## config.mk

```make
export PLATFORM = asap7
export DESIGN_NAME = pwm_capture
export DESIGN_NICKNAME = d
export VERILOG_FILES = /design/src/rtl/pwm_capture.sv
export SDC_FILE = /design/constraint.sdc
export NUM_CORES = 1
export LEC_CHECK = 0
export BUFFER_PORTS_ARGS = -buffer_cell BUFx4_ASAP7_75t_R
export CORE_UTILIZATION = 59
export CORNER = TC
export DETAILED_ROUTE_END_ITERATION = 6
export PLACE_DENSITY_LB_ADDON = 0.15
export SLEW_MARGIN = 10
export SYNTH_ARGS = -nofsm -noshare
export SYNTH_HDL_FRONTEND = slang
export SYNTH_SLANG_ARGS = --single-unit
```

## constraint.sdc

```tcl
# times in ps, capacitances in fF
create_clock -name clk -period 355 [get_ports clk]
set_input_delay 71 -clock clk [delete_from_list [all_inputs] [get_ports clk]]
set_output_delay 71 -clock clk [all_outputs]
set_load 10 [all_outputs]
```

## src/rtl/pwm_capture.sv

```systemverilog
// pwm_capture: recovers duty level and rise-to-rise period of an incoming PWM
// waveform, and flags an input that has stopped toggling (stuck high or low).
module pwm_capture #(
  parameter int WIDTH       = 8,
  parameter int INVERT      = 0,
  parameter int SYNC_STAGES = 2
) (
  input  logic             clk,
  input  logic             reset,
  input  logic             pwm_in,
  output logic [WIDTH-1:0] level,
  output logic [WIDTH:0]   period,
  output logic             level_valid,
  output logic             stuck
);

  localparam int         CW      = WIDTH + 1;
  localparam logic [CW-1:0]    CNT_MAX = {CW{1'b1}};
  localparam logic [WIDTH-1:0] LVL_MAX = {WIDTH{1'b1}};
  localparam logic [CW-1:0]    CNT_ONE = CW'(1);
  localparam logic       INV     = (INVERT != 0);

  typedef enum logic [1:0] {IDLE, MEASURE, STUCK} state_t;

  logic [SYNC_STAGES-1:0] sync_q;
  logic                   p_q, p_d;
  logic                   rise, fall;

  state_t           state_q, state_d;
  logic [CW-1:0]    per_q, per_d;
  logic [CW-1:0]    hi_q, hi_d;
  logic [WIDTH-1:0] level_d;
  logic [CW-1:0]    period_d;
  logic             stuck_d, valid_d;
  logic             timeout;
  logic [WIDTH-1:0] hi_sat;

  // Synchronizer chain plus polarity-corrected sample and its one-cycle delay.
  // NOTE: sequential state uses non-blocking assignments so every flop samples
  // the pre-edge value of its neighbours, which is what makes the chain a chain.
  always_ff @(posedge clk) begin
    if (reset) begin
      sync_q <= '0;
      p_q    <= 1'b0;
      p_d    <= 1'b0;
    end else begin
      sync_q <= {sync_q[SYNC_STAGES-2:0], pwm_in};
      p_q    <= sync_q[SYNC_STAGES-1] ^ INV;
      p_d    <= p_q;
    end
  end

  assign rise    = p_q & ~p_d;
  assign fall    = ~p_q & p_d;
  assign timeout = (per_q == CNT_MAX);
  // Publishing a long high interval clamps to full scale rather than wrapping.
  assign hi_sat  = (hi_q > CW'(LVL_MAX)) ? LVL_MAX : hi_q[WIDTH-1:0];

  // Next-state, counter and publish logic.
  // NOTE: every variable gets a default before the case so no path leaves one
  // unassigned, which would otherwise infer a latch.
  always_comb begin
    state_d  = state_q;
    per_d    = timeout ? per_q : per_q + CNT_ONE;
    hi_d     = hi_q;
    level_d  = level;
    period_d = period;
    stuck_d  = stuck;
    valid_d  = 1'b0;
    unique case (state_q)
      IDLE: begin
        if (rise) begin
          // First interval after reset is partial: take it as reference only.
          per_d   = CNT_ONE;
          hi_d    = CNT_ONE;
          state_d = MEASURE;
        end else if (timeout) begin
          level_d  = p_q ? LVL_MAX : '0;
          period_d = '0;
          stuck_d  = 1'b1;
          valid_d  = 1'b1;
          state_d  = STUCK;
        end
      end
      MEASURE: begin
        if (rise) begin
          level_d  = hi_sat;
          period_d = per_q;
          stuck_d  = 1'b0;
          valid_d  = 1'b1;
          per_d    = CNT_ONE;
          hi_d     = CNT_ONE;
        end else if (timeout) begin
          level_d  = p_q ? LVL_MAX : '0;
          period_d = '0;
          stuck_d  = 1'b1;
          valid_d  = 1'b1;
          state_d  = STUCK;
        end else if (hi_q != CNT_MAX) begin
          hi_d = hi_q + CW'(p_q);
        end
      end
      STUCK: begin
        per_d = per_q;
        if (rise) begin
          // Stuck stays reported until the next full period is published.
          per_d   = CNT_ONE;
          hi_d    = CNT_ONE;
          state_d = MEASURE;
        end else if (fall) begin
          level_d  = '0;
          period_d = '0;
          stuck_d  = 1'b1;
          valid_d  = 1'b1;
        end
      end
      default: state_d = IDLE;
    endcase
  end

  // State, counters and registered outputs.
  always_ff @(posedge clk) begin
    if (reset) begin
      state_q     <= IDLE;
      per_q       <= '0;
      hi_q        <= '0;
      level       <= '0;
      period      <= '0;
      stuck       <= 1'b0;
      level_valid <= 1'b0;
    end else begin
      state_q     <= state_d;
      per_q       <= per_d;
      hi_q        <= hi_d;
      level       <= level_d;
      period      <= period_d;
      stuck       <= stuck_d;
      level_valid <= valid_d;
    end
  end

endmodule

```

## asap7_excerpts/config.mk

```make
# Some lines of asap7/config.mk
# The design's config.mk overrides what is set with ?=.
export DONT_USE_CELLS          = *x1p*_ASAP7* *xp*_ASAP7*
export DONT_USE_CELLS          += SDF* ICG*
export MIN_ROUTING_LAYER       ?= M2
export MIN_CLK_ROUTING_LAYER   ?= M4
export MAX_ROUTING_LAYER       ?= M7
```

## asap7_excerpts/tech.lef

```lef
# Some lines of asap7/lef/asap7_tech_1x_201209.lef
LAYER M1
  TYPE ROUTING ;
  DIRECTION VERTICAL ;
  PITCH 0.036 ;
  WIDTH 0.018 ;
END M1
LAYER M2
  TYPE ROUTING ;
  DIRECTION HORIZONTAL ;
  WIDTH 0.018 ;
  PITCH 0.045 0.036 ;
END M2
LAYER M3
  TYPE ROUTING ;
  DIRECTION VERTICAL ;
  PITCH 0.036 ;
  WIDTH 0.018 ;
END M3
LAYER M4
  TYPE ROUTING ;
  DIRECTION HORIZONTAL ;
  PITCH 0.048 ;
  WIDTH 0.024 ;
END M4
LAYER M5
  TYPE ROUTING ;
  DIRECTION VERTICAL ;
  PITCH 0.048 ;
  WIDTH 0.024 ;
END M5
LAYER M6
  TYPE ROUTING ;
  DIRECTION HORIZONTAL ;
  PITCH 0.064 ;
  WIDTH 0.032 ;
END M6
LAYER M7
  TYPE ROUTING ;
  DIRECTION VERTICAL ;
  PITCH 0.064 ;
  WIDTH 0.032 ;
  TYPE ROUTING ;
  DIRECTION VERTICAL ;
END M7
# Some lines of asap7/lef/asap7sc7p5t_28_R_1x_220121a.lef
SITE asap7sc7p5t
  CLASS CORE ;
  SIZE 0.054 BY 0.270 ;
END asap7sc7p5t
```

## asap7_excerpts/setRC.tcl

```tcl
# Some lines of asap7/setRC.tcl
# kohm/um and fF/um, for estimates until the routed wires are extracted.
set_layer_rc -layer M2 -resistance 4.62311E-02 -capacitance 1.84542E-01
set_layer_rc -layer M3 -resistance 3.63251E-02 -capacitance 1.53955E-01
set_layer_rc -layer M4 -resistance 2.03083E-02 -capacitance 1.89434E-01
set_layer_rc -layer M5 -resistance 1.93005E-02 -capacitance 1.71593E-01
set_layer_rc -layer M6 -resistance 1.18619E-02 -capacitance 1.76146E-01
set_layer_rc -layer M7 -resistance 1.25311E-02 -capacitance 1.47030E-01
set_wire_rc -signal -resistance 3.23151E-02 -capacitance 1.73323E-01
set_wire_rc -clock -resistance 5.13971E-02 -capacitance 1.44549E-01
```

## asap7_excerpts/cells.lib

```liberty
/* Parts of the Liberty data used for synthesis and timing (excerpt, values as in the source). It
   holds, for a selection of cell families, the type with the most total area after synthesis (run
   1). It also covers part of the worst setup path after synthesis (run 1). Delay tables are given
   for some arcs of that path, cut to the rows and columns near its slews and loads. Of an arc's
   conditions, only those that set its delay on the path are kept. All files have the units and
   conditions of the first. Other cells, attributes and tables are omitted. */
/* asap7/lib/NLDM/asap7sc7p5t_INVBUF_RVT_TT_nldm_220122.lib.gz */
library (asap7sc7p5t_INVBUF_RVT_TT_nldm_211120) {
  delay_model : table_lookup;
  capacitive_load_unit (1,ff);
  leakage_power_unit : "1pW";
  time_unit : "1ps";
  voltage_unit : "1V";
  input_threshold_pct_fall : 50;
  input_threshold_pct_rise : 50;
  nom_temperature : 25;
  nom_voltage : 0.7;
  output_threshold_pct_fall : 50;
  output_threshold_pct_rise : 50;
  slew_lower_threshold_pct_fall : 10;
  slew_lower_threshold_pct_rise : 10;
  slew_upper_threshold_pct_fall : 90;
  slew_upper_threshold_pct_rise : 90;
  operating_conditions (PVT_0P7V_25C) {
    process : 1;
    temperature : 25;
    voltage : 0.7;
  }
  lu_table_template (delay_template_7x7_x1) {
    variable_1 : input_net_transition;
    variable_2 : total_output_net_capacitance;
  }
  cell (BUFx6f_ASAP7_75t_R) {
    area : 0.1458;
    pin (Y) {
      direction : output;
      function : "A";
      max_capacitance : 184.32;
      timing () {
        related_pin : "A";
        timing_sense : positive_unate;
        timing_type : combinational;
        cell_fall (delay_template_7x7_x1) {
          index_1 ("20, 40, 80");
          index_2 ("2.88, 5.76");
          values ( \
            "21.2604, 23.4789", \
            "27.2737, 29.6023", \
            "35.5785, 38.1133" \
          );
        }
      }
    }
    pin (A) {
      direction : input;
      capacitance : 1.20287;
    }
  }
  cell (INVx1_ASAP7_75t_R) {
    area : 0.04374;
    leakage_power () {
      value : 51.1588;
    }
    pin (Y) {
      direction : output;
      function : "!A";
      max_capacitance : 46.08;
    }
    pin (A) {
      direction : input;
      capacitance : 0.619928;
    }
  }
}
/* asap7/lib/NLDM/asap7sc7p5t_OA_RVT_TT_nldm_211120.lib.gz */
library (asap7sc7p5t_OA_RVT_TT_nldm_211120) {
  lu_table_template (delay_template_7x7_x1) {
    variable_1 : input_net_transition;
    variable_2 : total_output_net_capacitance;
  }
  cell (OA22x2_ASAP7_75t_R) {
    area : 0.1458;
    pin (Y) {
      direction : output;
      function : "(A1 * B1) + (A1 * B2) + (A2 * B1) + (A2 * B2)";
      max_capacitance : 92.16;
      timing () {
        related_pin : "A2";
        timing_sense : positive_unate;
        timing_type : combinational;
        when : "(!A1 * B1 * !B2)";
        cell_fall (delay_template_7x7_x1) {
          index_1 ("20, 40");
          index_2 ("1.44, 2.88");
          values ( \
            "29.2246, 32.8617", \
            "35.2865, 38.9558" \
          );
        }
      }
    }
    pin (A1) {
      direction : input;
      capacitance : 0.547235;
    }
    pin (A2) {
      direction : input;
      capacitance : 0.585863;
    }
    pin (B1) {
      direction : input;
      capacitance : 0.500152;
    }
    pin (B2) {
      direction : input;
      capacitance : 0.554659;
    }
  }
  cell (OAI22x1_ASAP7_75t_R) {
    area : 0.1458;
    leakage_power () {
      value : 175.944;
    }
    pin (Y) {
      direction : output;
      function : "(!A1 * !A2) + (!B1 * !B2)";
      max_capacitance : 46.08;
    }
    pin (A1) {
      direction : input;
      capacitance : 1.07027;
    }
    pin (A2) {
      direction : input;
      capacitance : 1.2082;
    }
    pin (B1) {
      direction : input;
      capacitance : 0.978748;
    }
    pin (B2) {
      direction : input;
      capacitance : 1.12179;
    }
  }
}
/* asap7/lib/NLDM/asap7sc7p5t_SEQ_RVT_TT_nldm_220123.lib */
library (asap7sc7p5t_SEQ_RVT_TT_nldm_220123) {
  lu_table_template (delay_template_7x7) {
    variable_1 : input_net_transition;
    variable_2 : total_output_net_capacitance;
  }
  cell (DFFHQNx1_ASAP7_75t_R) {
    area : 0.2916;
    leakage_power () {
      value : 229.737;
    }
    pin (QN) {
      direction : output;
      function : "IQN";
      max_capacitance : 46.08;
      timing () {
        related_pin : "CLK";
        timing_sense : non_unate;
        timing_type : rising_edge;
        cell_fall (delay_template_7x7) {
          index_1 ("5, 10, 20");
          index_2 ("2.88, 5.76, 11.52");
          values ( \
            "58.9449, 71.3712, 92.0028", \
            "60.6831, 73.1098, 93.7363", \
            "63.9543, 76.3841, 97.0178" \
          );
        }
      }
    }
    pin (CLK) {
      direction : input;
      capacitance : 0.474736;
    }
    pin (D) {
      direction : input;
      capacitance : 0.558822;
    }
    ff (IQN,IQNN) {
      clocked_on : "CLK";
      next_state : "!D";
    }
  }
}
/* asap7/lib/NLDM/asap7sc7p5t_SIMPLE_RVT_TT_nldm_211120.lib.gz */
library (asap7sc7p5t_SIMPLE_RVT_TT_nldm_211120) {
  lu_table_template (delay_template_7x7_x1) {
    variable_1 : input_net_transition;
    variable_2 : total_output_net_capacitance;
  }
  cell (OR4x2_ASAP7_75t_R) {
    area : 0.11664;
    pin (Y) {
      direction : output;
      function : "(A) + (B) + (C) + (D)";
      max_capacitance : 92.16;
      timing () {
        related_pin : "B";
        timing_sense : positive_unate;
        timing_type : combinational;
        cell_fall (delay_template_7x7_x1) {
          index_1 ("20, 40, 80");
          index_2 ("2.88, 5.76");
          values ( \
            "51.0314, 58.4394", \
            "55.7372, 63.1759", \
            "64.3237, 71.7995" \
          );
        }
      }
    }
    pin (A) {
      direction : input;
      capacitance : 0.594252;
    }
    pin (B) {
      direction : input;
      capacitance : 0.551577;
    }
    pin (C) {
      direction : input;
      capacitance : 0.548324;
    }
    pin (D) {
      direction : input;
      capacitance : 0.565738;
    }
  }
  cell (OR5x1_ASAP7_75t_R) {
    area : 0.11664;
    pin (Y) {
      direction : output;
      function : "(A) + (B) + (C) + (D) + (E)";
      max_capacitance : 46.08;
      timing () {
        related_pin : "D";
        timing_sense : positive_unate;
        timing_type : combinational;
        cell_fall (delay_template_7x7_x1) {
          index_1 ("40, 80");
          index_2 ("0.72, 1.44, 2.88");
          values ( \
            "51.3961, 55.9351, 63.1926", \
            "56.8545, 61.5112, 68.937" \
          );
        }
      }
    }
    pin (A) {
      direction : input;
      capacitance : 0.516661;
    }
    pin (B) {
      direction : input;
      capacitance : 0.469667;
    }
    pin (C) {
      direction : input;
      capacitance : 0.468006;
    }
    pin (D) {
      direction : input;
      capacitance : 0.468636;
    }
    pin (E) {
      direction : input;
      capacitance : 0.505944;
    }
  }
}
```

# Cells and area after synthesis (run 1), for the excerpt's cell types
# cell_type count area_um2
set synth_cell_usage {}
lappend synth_cell_usage {DFFHQNx1 43 12.539}
lappend synth_cell_usage {OAI22x1 18 2.624}
lappend synth_cell_usage {INVx1 40 1.750}
lappend synth_cell_usage {BUFx6f 3 0.437}
lappend synth_cell_usage {OR5x1 2 0.233}
lappend synth_cell_usage {OA22x2 1 0.146}
lappend synth_cell_usage {OR4x2 1 0.117}
lappend synth_cell_usage {{types not in the excerpt (22)} 145 14.157}
lappend synth_cell_usage {total 253 32.003}

# Cell delays on the worst setup path before layout (run 1)
# OpenSTA, ideal clock, no wires.
dict set report synth_launch {
  path_type {reg-to-reg}
  launch_clk_at_ps 0.0
}
# cell_type pins edges in_slew_ps fanout output_load_fF cell_delay_ps out_arrival_ps
set synth_path_arcs {}
lappend synth_path_arcs {DFFHQNx1 {CLK to QN} {rise to fall} 0.0 5 4.20 62.9 62.9}
lappend synth_path_arcs {OR5x1 {D to Y} {fall to fall} 43.3 1 1.20 54.9 117.8}
lappend synth_path_arcs {BUFx6f {A to Y} {fall to fall} 20.0 7 5.47 23.3 141.0}
lappend synth_path_arcs {OR3x2 {B to Y} {fall to fall} 11.1 6 3.85 42.0 183.1}
lappend synth_path_arcs {OR4x2 {B to Y} {fall to fall} 22.8 8 4.54 56.0 239.1}
lappend synth_path_arcs {OA22x2 {A2 to Y} {fall to fall} 28.4 1 0.98 30.6 269.7}
lappend synth_path_arcs {OAI22x1 {B1 to Y} {fall to rise} 10.5 1 0.56 13.0 282.6}
dict set report synth_path_end {
  arrival_time_ps 282.6
  required_ps 335.1
  slack_ps 52.4
}

==> results_dict.tcl, run 1 <==
set metrics [dict create \
    worst_ep_arrival_time_ps 341 \
    yosys.area_share.simple 0.242 \
    start_util 0.625 \
    ys_warn_count 1 \
    vdd_drop_max_mv 1.78 \
    cts_root_buf "BUFx2" \
    wl_per_cell_um 1.62 \
    setup_violations 0 \
    slowest_delay_ps 81 \
    synthAdderAreaFrac 0 \
    setup_slack_ps 53.0 \
    wl_m2_um 231 \
    p_leak_uw 0.0358 \
    gr-total-overflow 0 \
    cts_tree "done" \
    dieWidth_um 9.36 \
    yosysUniqueCellTypes 29 \
    criticalPathCategory "register to register" \
    crit_slowest_cell "DFFHQNx1" \
    first_global_vias 1952 \
    drv_slew 0 \
    cts_hold_buffers 0 \
    cp-end-kind "register" \
    fin_skew_ps 6.00 \
    critical_path_buf_inv_count 0 \
    layout_min_cycle_time_ps 302 \
    rows 26 \
    clk_pin_slew_worst_paths_ps 41 \
    ys_seq_area_frac 0.392 \
    gp_congestion 0.524 \
    final_cell_mix "DFFHQNx1 (43), INVx1 (40), BUFx4 (21)" \
    syn_area_um2 32.0 \
    drc 0 \
    final_common_cell "DFFHQNx1" \
    drv_cap 0 \
    antenna_cells 0 \
    rsz0062_at_grt "false" \
    port_buffers 21 \
    status "complete, no violations" \
    syn_area_per_cell_um2 0.126 \
    hold_class "input port to register" \
    ios 22 \
    drtPass1Iterations 3 \
    powerDensity_nw_per_um2 6740 \
    post-dp-hpwl_um 389 \
    grt_max_degree 17 \
    cts_resized 0 \
    hold_violations 0 \
    worstMarginPinSlew_ps 110 \
    syn_nets 256 \
    vias_per_cell 6.73 \
    critical-path-top-delay-family "simple AND/OR/NAND/NOR gates" \
    h-tree-depth 2 \
    die_area_um2 87.7 \
    core_um2 51.2 \
    period_share 0.851 \
    drive_above_1_share 0.321 \
    cts_inserted_buffers 5 \
    drtIter0Drc 43 \
    cts_buffer_depth 2 \
    timing.fmax_ghz 3.31 \
    synth_compound_area_frac 0.267 \
    setup_tns_ps 0 \
    grt_pass1_wl_um 898 \
    grtUsageTotal 0.0786 \
    antenna_left 0 \
    synthCells 253 \
    cts.sinks 43 \
    syn_to_final_growth_pct 11.4 \
    synth_xor_xnor_area_share 0.00501 \
    synth_comb_area_leader "compound AO/OA/AOI/OAI gates" \
    cp.required_ps 394 \
    place_area_um2 34.9 \
    slew_headroom 0.655 \
    dp_slack_ps 66.9 \
    clk_latency_ps 56 \
    nets 276 \
    path_cells "OR3x1, OR3x2, OR4x2, OA22x2, OAI22x1" \
    cts_setup_buffers 0 \
    ys_ff_latch 43 \
    die_h_um 9.36 \
    route.m4.wl_um 45 \
    start_kind "register" \
    wl_um 528 \
    final_area_um2 35.7 \
    via_count 2194 \
    synthFlopType "DFFHQNx1" \
    worst-path-max-fanout 8 \
    synthArstFlopShare 0 \
    wl_m3_um 241 \
]
power by group:
group	total [uW]	internal, uW	switching [uW]
logic	15.9	6.15	9.73
registers	145	143	1.51
clock network	79.6	32.4	47.2
Yosys cell counts, types with 7 or more instances:
master	n	area, um2
OAI22x1	18	2.62
OR3x1	17	1.49
NAND2x1	10	0.875
OA21x2	13	1.33
NOR2x1	12	1.05
BUFx2	8	0.583
DFFHQNx1	43	12.5
INVx1	40	1.75
AND3x1	9	0.787
AND2x2	19	1.66
AO21x1	16	1.40
OA211x2	7	0.816
per-layer routing:
metal	vias up	part of all wire	GRT usage
M7	-	0	0
M6	0	0	0
M5	0	0.019	0.0240
M4	16	0.085	0.0183
M3	121	0.46	0.136
M2	1149	0.44	0.206
M1	908	-	-
flip-flops by register name (all words and copies together), names as in the netlist:
name and cells:
p_d 1, state_q 2, period 9, per_q 9, level_valid 1, sync_q 2, level 8, p_q 1
stuck 1, hi_q 9
area by class of cell:
type,instances,area [um2]
multi-input cells,156,16.4
fillers,280,15.5
flip-flops and latches,43,12.5
repair buffers,27,2.67
inverters,40,1.75
well taps,52,1.52
clock buffers,7,0.685
clock inverters,1,0.0729
cell families (layout without fill, tap and decap cells):
| kind of cell | count (synthesis) | in the layout |
|---|---|---|
| AOI/OAI and AO/OA | 70 | 70 |
| xor gates and xnor gates | 1 | 1 |
| and+or+nand+nor | 85 | 85 |
| DFF | 43 | 43 |
| buffers and inverters | 54 | 75 |
final timing paths:
path             start   endpoint  slack, ps  cells after the start
max           per_q[6]   level[7]         53                      5
max reg2reg   per_q[6]   level[7]         53                      5
min reg2reg  sync_q[1]        p_q         46                      1
min             pwm_in  sync_q[0]         34                      2
per-stage QoR:
step / cells / power, uW / hold WS [ps] / utilization
after floorplan: 253 / 166 / 48.9 / -
after global placement: 318 / 168 / 50.2 / 0.682
after detailed placement: 318 / 168 / 50.5 / 0.682
after CTS: 326 / 241 / 33.5 / 0.697
after global routing: 326 / 245 / 29.8 / 0.697
final: 326 / 240 / 33.9 / 0.697
Note: power is estimated with default switching activity, not from simulation.
==> inputs of run 2 (changes only) <==
Clock period 355 ps to 350 ps, I/O delays scaled along.
==> results_dict.tcl, run 2 (synthesis results as in run 1) <==
set metrics [dict create \
    status "complete, no violations" \
    setup_tns_ps 0 \
    wl_um 540 \
    post-route-util 0.697 \
    largestRegisters "hi_q (9), per_q (9), period (9)" \
    worst-path-max-fanout 8 \
    stdcell_count 326 \
    core_um2 51.2 \
    dieWidth_um 9.36 \
    nets 276 \
    drtPass1Iterations 4 \
    cts_buffer_depth 2 \
    die_h_um 9.36 \
    placedCellCount 318 \
    syn_to_final_growth_pct 11.4 \
    antenna_left 0 \
    start_util 0.625 \
    hold_violations 0 \
    start_kind "register" \
    cp.depth 5 \
    period_share 0.849 \
    port_buffers 21 \
    rsz0062_at_grt "false" \
    cts_root_buf "BUFx2" \
    powerDensity_nw_per_um2 6830 \
    critical_path_buf_inv_count 0 \
    gr-total-overflow 0 \
    h-tree-depth 2 \
    cts_resized 0 \
    cts_setup_buffers 0 \
    criticalPathCategory "register to register" \
    wl_per_cell_um 1.66 \
    via_count 2243 \
    rrSetupSlack_ps 53 \
    vias_per_cell 6.88 \
    cts.sinks 43 \
    cts_hold_buffers 0 \
    hold_depth 2 \
    wl_m2_um 227 \
    cts_tree "done" \
    fill_cells 299 \
    clk_pin_slew_worst_paths_ps 39 \
    final_common_cell "DFFHQNx1" \
    cts_inserted_buffers 5 \
    fin_skew_ps 4.82 \
    first_global_vias 2011 \
    antenna_cells 0 \
    route.m4.wl_um 53 \
    drtIter0Drc 87 \
    clk_latency_ps 55 \
    drive_above_1_share 0.321 \
    cp-end-kind "register" \
    worstMarginPinSlew_ps 111 \
    setup_slack_ps 52.8 \
    die_area_um2 87.7 \
    grt_max_degree 17 \
    gp_congestion 0.502 \
    slowest_delay_ps 79 \
    final_cell_mix "DFFHQNx1 (43), INVx1 (40), BUFx4 (21)" \
    crit_slowest_cell "DFFHQNx1" \
    worst_ep_arrival_time_ps 338 \
    rows 26 \
    p_leak_uw 0.0358 \
    drv_cap 0 \
    cp.required_ps 391 \
    layout_min_cycle_time_ps 297 \
    drc 0 \
    timing.fmax_ghz 3.37 \
    ios 22 \
    wl_m3_um 246 \
    post-dp-hpwl_um 394 \
    critical-path-top-delay-family "simple AND/OR/NAND/NOR gates" \
    grtUsageTotal 0.0800 \
    vdd_drop_max_mv 1.50 \
    dp_slack_ps 62.6 \
    slew_headroom 0.654 \
    drv_slew 0 \
    grt_pass1_wl_um 912 \
    path_cells "OR3x1, OR3x2, OR4x2, OA22x2, OAI22x1" \
    holdWs_ps 34.6 \
    reg2reg_depth 5 \
    hold_class "input port to register" \
    setup_violations 0 \
]
## run 2: cell counts in the layout (fill, tap and decap cells not counted)
Identical to the previous run, type by type.
## run 2: worst reg2reg max path, stage by stage, from the launching register on
cell and delay, ps:
DFFHQNx1 79, OR3x1 49, OR3x2 49, OR4x2 60, OA22x2 33, OAI22x1 14
## run 2: layout make-up
class                           instances  area, um2  area share
Clock buffer                            7      0.685      0.0192
Clock inverter                          1     0.0729     0.00204
Inverter                               40       1.75      0.0491
Multi-Input combinational cell        156       16.4       0.461
Sequential cell                        43       12.5       0.352
Tap cell                               52       1.52      0.0425
Timing Repair Buffer                   27       2.67      0.0748
## run 2: where the power goes
part / internal (uW) / switching, uW / total (uW) / leakage (uW)
sequential: 146 / 1.53 / 147 / 0.00944
combinational: 6.24 / 9.96 / 16.2 / 0.0255
clock: 32.9 / 47.6 / 80.4 / 0.000861
total: 185 / 59.1 / 244 / 0.0358
## run 2: through the flow
step	cell area, um2	power (uW)
floorplan	32.0	169
global placement	34.9	170
detailed placement	34.9	170
CTS	35.7	244
global route	35.7	249
finish	35.7	244
## run 2: final timing paths
| check | from | end |
|---|---|---|
| worst max-delay path | per_q[6] | level[7] |
| worst min-delay path | pwm_in | sync_q[0] |
| worst max register to register | per_q[6] | level[7] |
| worst min register to register | sync_q[0] | sync_q[1] |
## run 2: per-layer routing
layer	vias up	track usage	part of all wire
M1	908	-	-
M7	-	0	0
M2	1202	0.196	0.42
M3	119	0.144	0.46
M6	0	0	0
M5	0	0.0220	0.022
M4	14	0.0281	0.098
==> inputs of run 3 (changes only) <==
Settings changed: ABC_AREA set to 1, CORE_UTILIZATION 59 to 54.
Clock period 350 ps to 240 ps, I/O delays scaled along.
==> results_dict.tcl, run 3 <==
set metrics [dict create \
    cts_inserted_buffers 5 \
    largestRegisters "hi_q (9), per_q (9), period (9)" \
    status "complete, but fails checks" \
    rsz0062_at_grt "true" \
    crit_end "stuck" \
    setup_slack_ps -1.56 \
    port_buffers 21 \
    synthTopCellsByCount "INVx1 (45), DFFHQNx1 (43), AOI21x1 (41), OAI21x1 (41), NAND2x1 (38)" \
    layout_min_cycle_time_ps 242 \
    worst-path-max-fanout 7 \
    wl_per_cell_um 1.45 \
    rr_startpoint "p_q" \
    drtPass1Iterations 3 \
    synth_area_leaders "DFFHQNx1 (33%), AOI21x1 (13%), OAI21x1 (13%)" \
    grt_max_degree 19 \
    yosysTopAreaCellShare 0.333 \
    dp_slack_ps -3.47 \
    crit_slowest_cell "DFFHQNx2" \
    place_area_um2 44.0 \
    setup_tns_ps -7.14 \
    cts.sinks 43 \
    clk_pin_slew_worst_paths_ps 41 \
    violations "negative setup slack" \
    post-dp-hpwl_um 490 \
    period_share 1.01 \
    timing.fmax_ghz 4.14 \
    drv_cap 0 \
    yosysMostFrequentCell "INVx1" \
    rrSetupSlack_ps -2 \
    worst_ep_arrival_time_ps 284 \
    nets 375 \
    via_count 2644 \
    antenna_cells 0 \
    path_cells "INVx2, BUFx3, NOR2x1, INVx1, OA21x2, BUFx6f, AO21x1, AOI21x1" \
    vias_per_cell 6.11 \
    cp-end-kind "register" \
    ios 22 \
    slew_headroom 0.768 \
    gr-total-overflow 0 \
    die_h_um 10.3 \
    final_cell_mix "INVx1 (43), DFFHQNx1 (42), OAI21x1 (41), AOI21x1 (41), BUFx3 (38)" \
    grtUsageTotal 0.0735 \
    vdd_drop_max_mv 3.55 \
    p_leak_uw 0.0505 \
    clk_latency_ps 56 \
    h-tree-depth 2 \
    drv_slew 0 \
    core_um2 67.4 \
    slowest_delay_ps 77 \
    critical_path_buf_inv_count 4 \
    gp_congestion 0.541 \
    drive_above_1_share 0.332 \
    rows 30 \
    hold_violations 0 \
    cp.required_ps 282 \
    yosysTopAreaCell "DFFHQNx1" \
    r2r-end "stuck" \
    reg2reg_depth 8 \
    start_util 0.558 \
    cp.depth 8 \
    syn_area_um2 37.6 \
    cts_tree "done" \
    antenna_left 0 \
    post-route-util 0.692 \
    setup_violations 7 \
    powerDensity_nw_per_um2 9480 \
    syn_area_per_cell_um2 0.122 \
    synthCells 307 \
    synthArstFlopShare 0 \
    worstMarginPinSlew_ps 74.3 \
    synthFlopType "DFFHQNx1" \
    ys_ff_latch 43 \
    critical-path-top-delay-family "flip-flops" \
    post-layout-total-power_uw 442 \
    hold_class "input port to register" \
    criticalPathCategory "register to register" \
    fin_skew_ps 4.83 \
    ys_warn_count 1 \
    dieWidth_um 10.3 \
    drtIter0Drc 24 \
    cts_buffer_depth 2 \
    final_common_cell "INVx1" \
    wl_um 626 \
    die_area_um2 107 \
    final_area_um2 46.6 \
    first_global_vias 2331 \
    grt_pass1_wl_mm 1.04 \
    yosysUniqueCellTypes 26 \
    syn_to_final_growth_pct 24.0 \
    drc 0 \
    cts_root_buf "BUFx2" \
    critPathLaunch "p_q" \
    syn_nets 310 \
    start_kind "register" \
    ys_seq_area_frac 0.333 \
]
run 3: changes by cell type after synthesis, moves of 14 or more:
cell,change
OAI21x1,+38
AOI21x1,+36
OAI22x1,-18
NOR2x1,+14
OR3x1,-16
NAND2x1,+28
run 3: kinds of logic (layout without fill, tap and decap cells):
group,after synthesis,in the layout,share of synthesized area
XOR/XNOR,3,3,0.0128
flip-flops,43,43,0.333
buffers and inverters,60,125,0.0888
AND/OR/NAND/NOR,90,91,0.233
AO/OA/AOI/OAI,111,111,0.332
run 3: final cells by class:
cell class	count	area (um2)
fillers	352	20.7
inverters	51	2.36
clock buffers	8	1.44
repair buffers	66	6.46
well taps	60	1.75
multi-input cells	205	22.1
flip-flops and latches	43	12.6
run 3: how the worst min path moves through the flow:
| stage | to | from | cells after the start | slack [ps] |
|---|---|---|---|---|
| CTS | sync_q[0] | pwm_in | 2 | 11 |
| global route | sync_q[0] | pwm_in | 2 | 9 |
| global placement | p_q | sync_q[1] | 1 | 44 |
| finish | sync_q[0] | pwm_in | 2 | 12 |
| detailed placement | p_q | sync_q[1] | 1 | 45 |
| floorplan | p_q | sync_q[1] | 1 | 43 |
run 3: power breakdown:
part / leakage (uW) / internal, uW / total, uW / switching, uW
clock: 0.00208 / 121 / 194 / 73.4
combinational: 0.0389 / 12.1 / 32.8 / 20.7
sequential: 0.00950 / 213 / 215 / 2.37
run 3: timing repair:
item                                   CTS  global route
gates cloned                             0             1
hold buffers                             0             0
endpoints found under the hold margin    0             0
resized for setup                        3             3
setup endpoints to repair               27            31
pin swaps                                5             8
setup buffers                            4             5
run 3: worst register-to-register path, stage by stage, from the launching register on:
cell and delay (ps):
DFFHQNx2 77, INVx2 16, BUFx3 22, NOR2x1 9
INVx1 8, OA21x2 31, BUFx6f 26, AO21x1 26
AOI21x1 13
run 3: per-stage QoR:
stage,hold slack [ps],std cells
3_5_place_dp,45.1,415
3_3_place_gp,43.7,415
6_report,12.1,433
2_1_floorplan,43.4,307
4_1_cts,10.9,427
5_1_grt,8.77,433
run 3: per-layer routing:
metal / GRT usage / wire (um)
M4: 0.0193 / 39
M5: 0.0178 / 13
M2: 0.184 / 283
M3: 0.137 / 290
M7: 0 / 0
M6: 0 / 0
